[src/rtl/pass_guard.sv]
// pass_guard -- password-result handler for the door lock.
//
// Consumes the comparator's `right` / `error` levels, turns their rising
// edges into single events, and runs a three-state controller:
//   IDLE    : counts consecutive wrong attempts
//   OPEN    : door unlocked for UNLOCK_CYCLES after the latest correct entry
//   LOCKOUT : attempts ignored for LOCK_CYCLES << level, buzzer at the start
//
// Ports
//   clk      in  : system clock, rising edge
//   rst      in  : synchronous, active-high reset
//   right    in  : comparator "password correct" level
//   error    in  : comparator "password wrong" level
//   unlock   out : door open (registered)
//   lock     out : lockout active (registered)
//   beef     out : buzzer, first min(BEEP_CYCLES, lockout length) cycles of a lockout
//   fail_cnt out : consecutive wrong attempts so far
//   level    out : escalation level, selects the lockout length
//
// Input event semantics: an event is a 0->1 transition of `right` or `error`
// seen between two consecutive clock edges. A level held high is one event.
// If both rise together, the event is an error. The FSM state register is
// named `state` so checkers can bind to it directly.

module pass_guard #(
    parameter int MAX_TRIES     = 3,
    parameter int UNLOCK_CYCLES = 500,
    parameter int LOCK_CYCLES   = 1000,
    parameter int BEEP_CYCLES   = 200,
    parameter int ESCALATE      = 1,
    parameter int MAX_SHIFT     = 3
) (
    input  logic                             clk,
    input  logic                             rst,
    input  logic                             right,
    input  logic                             error,
    output logic                             unlock,
    output logic                             lock,
    output logic                             beef,
    output logic [$clog2(MAX_TRIES+1)-1:0]   fail_cnt,
    output logic [$clog2(MAX_SHIFT+1)-1:0]   level
);

    localparam int FW       = $clog2(MAX_TRIES + 1);
    localparam int LW       = $clog2(MAX_SHIFT + 1);
    localparam int LOCK_MAX = LOCK_CYCLES << MAX_SHIFT;
    localparam int SPAN     = (LOCK_MAX > UNLOCK_CYCLES) ? LOCK_MAX : UNLOCK_CYCLES;
    localparam int TW       = $clog2(SPAN + 1);
    // Beep counter only has to hold BEEP_CYCLES-1.
    localparam int BW       = (BEEP_CYCLES > 1) ? $clog2(BEEP_CYCLES) : 1;

    localparam logic [1:0] S_IDLE    = 2'd0;
    localparam logic [1:0] S_OPEN    = 2'd1;
    localparam logic [1:0] S_LOCKOUT = 2'd2;

    localparam logic [TW-1:0] UNLOCK_LOAD = TW'(UNLOCK_CYCLES - 1);
    localparam logic [TW-1:0] LOCK_BASE   = TW'(LOCK_CYCLES);
    localparam logic [FW-1:0] FAIL_LAST   = FW'(MAX_TRIES - 1);
    localparam logic [LW-1:0] LEVEL_TOP   = LW'(MAX_SHIFT);
    localparam logic [BW-1:0] BEEP_LOAD   = BW'(BEEP_CYCLES - 1);

    logic [1:0]    state;
    logic [1:0]    state_n;
    logic [TW-1:0] timer;
    logic [TW-1:0] timer_n;
    logic [TW-1:0] lock_len;
    logic [FW-1:0] fail_n;
    logic [LW-1:0] level_n;
    logic [BW-1:0] beep_cnt;
    logic          right_q;
    logic          error_q;
    logic          err_ev;
    logic          rgt_ev;

    always_comb begin
        err_ev   = error & ~error_q;
        // A simultaneous rise of both inputs is classified as an error only.
        rgt_ev   = right & ~right_q & ~err_ev;
        lock_len = LOCK_BASE << level;

        state_n  = state;
        // Plain countdown that saturates at zero rather than wrapping.
        timer_n  = (timer != '0) ? timer - 1'b1 : '0;
        fail_n   = fail_cnt;
        level_n  = level;

        case (state)
            S_IDLE: begin
                if (rgt_ev) begin
                    fail_n  = '0;
                    level_n = '0;
                    state_n = S_OPEN;
                    timer_n = UNLOCK_LOAD;
                end else if (err_ev) begin
                    if (fail_cnt == FAIL_LAST) begin
                        fail_n  = '0;
                        state_n = S_LOCKOUT;
                        timer_n = lock_len - 1'b1;
                    end else begin
                        fail_n = fail_cnt + 1'b1;
                    end
                end
            end
            S_OPEN: begin
                // A fresh correct entry restarts the open window, even on
                // the edge that would otherwise have closed the door.
                if (rgt_ev) begin
                    timer_n = UNLOCK_LOAD;
                end else if (timer == '0) begin
                    state_n = S_IDLE;
                end
            end
            S_LOCKOUT: begin
                if (timer == '0) begin
                    state_n = S_IDLE;
                    if ((ESCALATE != 0) && (level < LEVEL_TOP)) begin
                        level_n = level + 1'b1;
                    end
                end
            end
            default: begin
                state_n = S_IDLE;
                timer_n = '0;
            end
        endcase
    end

    always_ff @(posedge clk) begin
        if (rst) begin
            state    <= S_IDLE;
            timer    <= '0;
            fail_cnt <= '0;
            level    <= '0;
            // Reset to 1 so a level held through reset release is not an event.
            right_q  <= 1'b1;
            error_q  <= 1'b1;
            unlock   <= 1'b0;
            lock     <= 1'b0;
            beef     <= 1'b0;
            beep_cnt <= '0;
        end else begin
            state    <= state_n;
            timer    <= timer_n;
            fail_cnt <= fail_n;
            level    <= level_n;
            right_q  <= right;
            error_q  <= error;
            unlock   <= (state_n == S_OPEN);
            lock     <= (state_n == S_LOCKOUT);

            // Buzzer: on at lockout entry, off after BEEP_CYCLES cycles or
            // when the lockout ends, whichever comes first.
            if ((state != S_LOCKOUT) && (state_n == S_LOCKOUT)) begin
                beef     <= 1'b1;
                beep_cnt <= BEEP_LOAD;
            end else if (state_n == S_LOCKOUT) begin
                if (beep_cnt == '0) begin
                    beef <= 1'b0;
                end else begin
                    beep_cnt <= beep_cnt - 1'b1;
                end
            end else begin
                beef <= 1'b0;
            end
        end
    end

endmodule
[config.mk]
export PLATFORM = asap7
export DESIGN_NAME = pass_guard
export DESIGN_NICKNAME = d
export VERILOG_FILES = /design/src/rtl/pass_guard.sv
export SDC_FILE = /design/constraint.sdc
export NUM_CORES = 1
export LEC_CHECK = 0
export BUFFER_PORTS_ARGS = -buffer_cell BUFx3_ASAP7_75t_R
export CORE_ASPECT_RATIO = 0.5
export CORE_MARGIN = 0.5
export CORE_UTILIZATION = 40
export CORNER = TC
export CTS_BUF_LIST = BUFx2_ASAP7_75t_R BUFx4_ASAP7_75t_R BUFx8_ASAP7_75t_R
export CTS_CLUSTER_SIZE = 12
export DETAILED_ROUTE_END_ITERATION = 8
export PLACE_DENSITY = 0.72
export SLEW_MARGIN = 20
export SYNTH_ARGS = -nofsm -noshare
export SYNTH_HDL_FRONTEND = slang
export SYNTH_SLANG_ARGS = --single-unit
[constraint.sdc]
# times in ps, capacitances in fF
create_clock -name clk -period 280 [get_ports clk]
set_input_delay 28 -clock clk [delete_from_list [all_inputs] [get_ports clk]]
set_output_delay 28 -clock clk [all_outputs]
set_load 2 [all_outputs]
==> impl_metrics.env, run 1 <==
export IMPL_grt_setup_unrepaired="no"
export IMPL_cts_htree_levels=2
export IMPL_grt_use_total_pct=7.378
export IMPL_hold_violations=0
export IMPL_wirelength_microns=454
export IMPL_clock_power_share_pct=15.5
export IMPL_numPortBuffers=10
export IMPL_yosysSeqAreaShare_pct=35.76
export IMPL_period_minus_slack_ps=271.0
export IMPL_grt_first_pass_wirelength_microns=738
export IMPL_wl_per_cell_microns=1.767
export IMPL_synth_top_cell_area_share_pct=35.76
export IMPL_rows=20
export IMPL_area_growth_pct=16.21
export IMPL_finalPower_mw=0.5147
export IMPL_fin_nets=221
export IMPL_cts_resized=0
export IMPL_grt_pass1_vias=1642
export IMPL_drive_gt1_share_pct=45.62
export IMPL_fin_skew_ps=3.001
export IMPL_worstSkewPairLatency_ps=53
export IMPL_ant_nets=0
export IMPL_fmax_ghz=3.689
export IMPL_status="completed"
export IMPL_dieArea_sq_um=78.75
export IMPL_seqPwrFrac_pct=35.1
export IMPL_synthArstFlopShare_pct=0
export IMPL_fin_crit_sh_pct=96.80
export IMPL_grt_ovfl_total=0
export IMPL_dr_pass1_iters=2
export IMPL_pwr_share_comb_pct=49.3
export IMPL_vdd_drop_max_mv=7.103
export IMPL_synth_area_leaders="DFFHQNx1 (36%), OA21x2 (7.1%), AND2x2 (5.0%)"
export IMPL_required_ps=322
export IMPL_cp_common_cell="OA21x2"
export IMPL_worstHoldPathType="in2reg"
export IMPL_core_area_sq_um=59.49
export IMPL_crit_arrival_ps=313
export IMPL_yosys_warnings=1
export IMPL_crit_buf_inv=1
export IMPL_pin_count=11
export IMPL_power_switching_mw=0.1643
export IMPL_die_w_microns=12.06
export IMPL_crit_path_top_delay_cell="DFFHQNx1"
export IMPL_grt_max_degree=15
export IMPL_cts_tree="done"
export IMPL_clk_pin_slew_worst_paths_ps=19
export IMPL_power_density_nw_per_um2=18110
export IMPL_syn_instance_count=186
export IMPL_synth_area_per_cell_sq_um=0.1315
export IMPL_vias=1858
export IMPL_hpwl_microns=335.7
export IMPL_synthFlopType="DFFHQNx1"
export IMPL_clkSinkCount=30
export IMPL_diodes=0
export IMPL_power_internal_mw=0.3504
export IMPL_clockBufferDepth=2
export IMPL_mappedNetlistArea_sq_um=24.47
export IMPL_setup_violations=0
export IMPL_synth_top_area_cell="DFFHQNx1"
export IMPL_slowest_delay_ps=58
export IMPL_maxCapViolCount=0
export IMPL_end_kind="flip-flop"
export IMPL_setup_worst_path_class="reg2reg"
export IMPL_tightest_slew_ps=94.09
export IMPL_finalMaxSlewViolations=0
export IMPL_gp_congestion=0.5381
export IMPL_initial_utilization_pct=41.13
export IMPL_numCtsBuffers=5
export IMPL_setup_tns_ps=0
export IMPL_root_buffer="BUFx4"
export IMPL_synth_top_cells_by_count="DFFHQNx1 (30), OA21x2 (17), AND2x2 (14), AND3x1 (14), NAND2x1 (13)"
export IMPL_critPathTopFamily="simple AND/OR/NAND/NOR gates"
export IMPL_drtIter0Drc=68
export IMPL_synth_cell_types=30
export IMPL_critPathMaxFanout=6
export IMPL_timing_slew_headroom_pct=70.60
export IMPL_rrSetupSlack_ps=9
export IMPL_synth_most_common_cell="DFFHQNx1"
export IMPL_synth_nets=190
export IMPL_power_share_switching_pct=31.91
export IMPL_leakagePower_nw=28.90
export IMPL_crit_path_start_kind="flip-flop"
export IMPL_routed_via_density=7.230
export IMPL_crit_path_cell_trace="AND4x1 -> BUFx3 -> AND5x1 -> AND3x1 -> OA21x2 -> OA21x2"
export IMPL_route_detailed_drc=0
export IMPL_die_h_microns=6.530
export IMPL_ys_ff_latch=30
## final timing paths
path	start	to	cells past startpoint
worst min register to register	beep_cnt[3]	beep_cnt[3]	2
worst max register to register	timer[3]	timer[11]	6
worst min-delay path	rst	unlock	3
worst max-delay path	timer[3]	timer[11]	6
## stage by stage
step	area, sq um	hold slack, ps	utilization [%]	setup slack (ps)	cells
after global routing	28.43	4.339	47.79	4.572	257
after floorplan	24.47	22.71	-	4.369	186
after CTS	28.29	4.415	47.55	4.521	256
after global placement	27.41	46.38	46.08	10.86	246
final	28.43	3.655	47.79	8.952	257
after detailed placement	27.41	47.48	46.08	8.001	246
## power by group through the flow
stage	combinational (mW)	clock (mW)	sequential, mW
final	0.254	0.0800	0.181
after global routing	0.263	0.0855	0.182
after CTS	0.252	0.0809	0.181
after detailed placement	0.251	0	0.186
after global placement	0.250	0	0.186
after floorplan	0.198	0	0.196
## routing by layer
layer / track usage [%] / share of wire, % / up-vias / routed length (microns)
M7: 0 / 0 / - / 0
M6: 0 / 0 / 0 / 0
M5: 1.907 / 2.0 / 0 / 9
M4: 1.860 / 8.8 / 15 / 40
M3: 14.34 / 49 / 119 / 222
M2: 17.83 / 40 / 994 / 181
M1: - / - / 730 / -
## layout by cell type (no fill, tap or decap)
cell and count:
OR2x2 6, NAND2x1 13, INVx1 10, AND3x1 14, OR5x1 1, AND4x2 3
OA21x2 17, OR4x1 2, BUFx2 5, NOR2x1 9, DFFHQNx1 30, OAI22x1 1
OR3x1 3, OA211x2 10, BUFx3 28, INVx2 1, AOI21x1 6, NAND3x1 3
BUFx4 5, OA31x2 2, AOI211x1 2, AND4x1 4, OAI21x1 2, AND5x1 5
AO21x1 9, BUFx6f 1, AOI22x1 2, AND2x2 14, AND3x4 1, AO32x1 2
XNOR2x2 6
## state kept, by name, summed over array words and instances, names as in the netlist
name and flops:
right_q 1, beef 1, level 2, error_q 1, fail_cnt 2, unlock 1, beep_cnt 8, timer 13
lock 1
## kinds of logic after synthesis
logic type             after synthesis  synth area share, %
AND/OR/NAND/NOR                     78                30.69
buffers and inverters               19                4.768
XOR/XNOR                             6                3.933
AO/OA/AOI/OAI                       53                24.85
flip-flops                          30                35.76
## cell type report
type	count	area (sq um)
fill	290	31.06
multi-input combinational	137	14.55
sequential	30	8.748
timing repair buffer	32	2.814
tap	40	1.166
clock buffer	7	0.6561
inverter	11	0.4957
## repair_timing
item	CTS	global route
setup buffers	0	1
hold buffers	3	0
setup endpoints to repair	0	1
endpoints found under the hold margin	4	0
## worst register-to-register path, stage delays in order (launching register included)
cell and delay, ps:
DFFHQNx1 58, AND4x1 52, BUFx3 33, AND5x1 49, AND3x1 28, OA21x2 21
OA21x2 19
No activity file was read; power rests on OpenSTA's default activity.
==> run 2: changes to the inputs <==
SETUP_SLACK_MARGIN = 30.0   (was default)
==> run 2 against run 1 <==
  * Worst setup slack improved by 21 ps
  * Clock skew increased by 0.62 ps
  * Power increased by 13%
  * Sequential power about the same
  * First-iteration DRC count grew 24%
  * Cell count up 7.0%
  * Critical endpoint is now timer[7]
==> impl_metrics.env, run 2 (synthesis results as in run 1) <==
export IMPL_status="completed"
export IMPL_cts_htree_levels=2
export IMPL_wirelength_microns=458
export IMPL_regMostFlops="timer"
export IMPL_cts_tree="done"
export IMPL_pin_count=11
export IMPL_routed_via_density=6.702
export IMPL_fill_cells=282
export IMPL_clock_power_share_pct=15.9
export IMPL_hold_violations=0
export IMPL_wl_per_cell_microns=1.665
export IMPL_cp_common_cell="AND4x2"
export IMPL_hpwl_microns=336.2
export IMPL_grt_setup_unrepaired="yes"
export IMPL_fin_ws_ps=30.42
export IMPL_root_buffer="BUFx4"
export IMPL_final_common_cell="BUFx3"
export IMPL_clk_pin_slew_worst_paths_ps=20
export IMPL_post_dp_cell_area_sq_um=27.64
export IMPL_initial_utilization_pct=41.13
export IMPL_core_area_sq_um=59.49
export IMPL_dieArea_sq_um=78.75
export IMPL_fin_skew_ps=3.616
export IMPL_largest_reg_flops=13
export IMPL_m3_length_microns=219
export IMPL_dr_pass1_iters=4
export IMPL_diodes=0
export IMPL_area_growth_pct=23.90
export IMPL_whs_ps=1.538
export IMPL_grt_max_degree=15
export IMPL_end_kind="flip-flop"
export IMPL_largest_registers="timer x13, beep_cnt x8"
export IMPL_slowest_delay_ps=56
export IMPL_setup_tns_ps=0
export IMPL_ant_nets=0
export IMPL_worstSkewPairLatency_ps=55
export IMPL_numPortBuffers=10
export IMPL_vdd_drop_max_mv=7.986
export IMPL_clockBufferDepth=2
export IMPL_gp_congestion=0.5543
export IMPL_required_ps=332
export IMPL_power_switching_mw=0.1794
export IMPL_grt_ovfl_total=0
export IMPL_grt_use_total_pct=7.672
export IMPL_vias=1843
export IMPL_crit_arrival_ps=301
export IMPL_die_h_microns=6.530
export IMPL_finalPower_mw=0.5800
export IMPL_maxCapViolCount=0
export IMPL_crit_path_cell_trace="AND4x2 -> BUFx6f -> AND4x2 -> XNOR2x2 -> AO32x1 -> AND2x2"
export IMPL_fin_nets=238
export IMPL_timing_slew_headroom_pct=70.70
export IMPL_route_detailed_drc=0
export IMPL_wl_m4_microns=40
export IMPL_numCtsBuffers=5
export IMPL_drive_gt1_share_pct=51.91
export IMPL_power_density_nw_per_um2=19130
export IMPL_crit_path_start_kind="flip-flop"
export IMPL_worstHoldPathType="in2reg"
export IMPL_place_ws_ps=9.905
export IMPL_setup_worst_path_class="reg2reg"
export IMPL_fin_area_sq_um=30.31
export IMPL_period_minus_slack_ps=249.6
export IMPL_rows=20
export IMPL_fmax_ghz=4.007
export IMPL_seqPwrFrac_pct=31.0
export IMPL_grt_first_pass_wirelength_microns=759
export IMPL_die_w_microns=12.06
export IMPL_final_cell_mix="BUFx3 (43), DFFHQNx1 (30), OA21x2 (17), AND2x2 (14)"
export IMPL_critPathMaxFanout=6
export IMPL_drt_m2_wl_microns=189
export IMPL_drtIter0Drc=84
export IMPL_fin_crit_sh_pct=89.14
export IMPL_power_share_switching_pct=30.93
export IMPL_power_internal_mw=0.4006
export IMPL_pwr_share_comb_pct=53.0
export IMPL_leakagePower_nw=32.41
export IMPL_grt_pass1_vias=1671
export IMPL_tightest_slew_ps=93.77
export IMPL_clkSinkCount=30
export IMPL_setup_violations=0
export IMPL_finalMaxSlewViolations=0
export IMPL_crit_path_top_delay_cell="DFFHQNx1"
export IMPL_top_layer="M5"
## run 2: power by group through the flow
stage	Combinational, mW	Sequential [mW]	Clock, mW
CTS	0.282	0.180	0.0931
floorplan	0.199	0.196	0
global route	0.319	0.181	0.0980
detailed placement	0.253	0.187	0
global placement	0.253	0.186	0
finish	0.307	0.180	0.0925
## run 2: worst paths after layout
kind	depth (start not counted)	end	start	slack [ps]
min reg2reg	2	beep_cnt[3]	beep_cnt[3]	71
max reg2reg	6	timer[7]	timer[2]	30
max	6	timer[7]	timer[2]	30
min	3	unlock	rst	2
## run 2: layout make-up
cell class	instances	area [sq um]	area share, %
Timing Repair Buffer	49	4.418	14.57
Sequential cell	30	8.748	28.86
Clock inverter	1	0.05832	0.1924
Tap cell	40	1.166	3.848
Multi-Input combinational cell	137	14.65	48.34
Clock buffer	7	0.7582	2.501
Inverter	11	0.5103	1.684
## run 2: metrics by stage
stage | utilization, % | std cells
floorplan | - | 186
global placement | 46.47 | 248
detailed placement | 46.47 | 248
CTS | 49.78 | 268
global route | 50.96 | 275
finish | 50.96 | 275
## run 2: repair_timing
action	in CTS	in global routing
endpoints found under the hold margin	4	0
endpoints found under the setup margin	12	13
hold buffers	3	0
setup buffers	9	7
pin swaps	6	4
resized for setup	3	3
## run 2: critical path: cells and delay by family, from the launching register on
family          cells  cell delay, ps
buf+inv             1              24
simple gates        3             102
compound gates      1              29
xor+xnor            1              35
flops               1              56
## run 2: metal layers
metal	vias up	track usage, %
M2	980	18.09
M1	765	-
M3	83	14.79
M5	0	1.851
M4	15	2.665
M7	-	0
M6	0	0
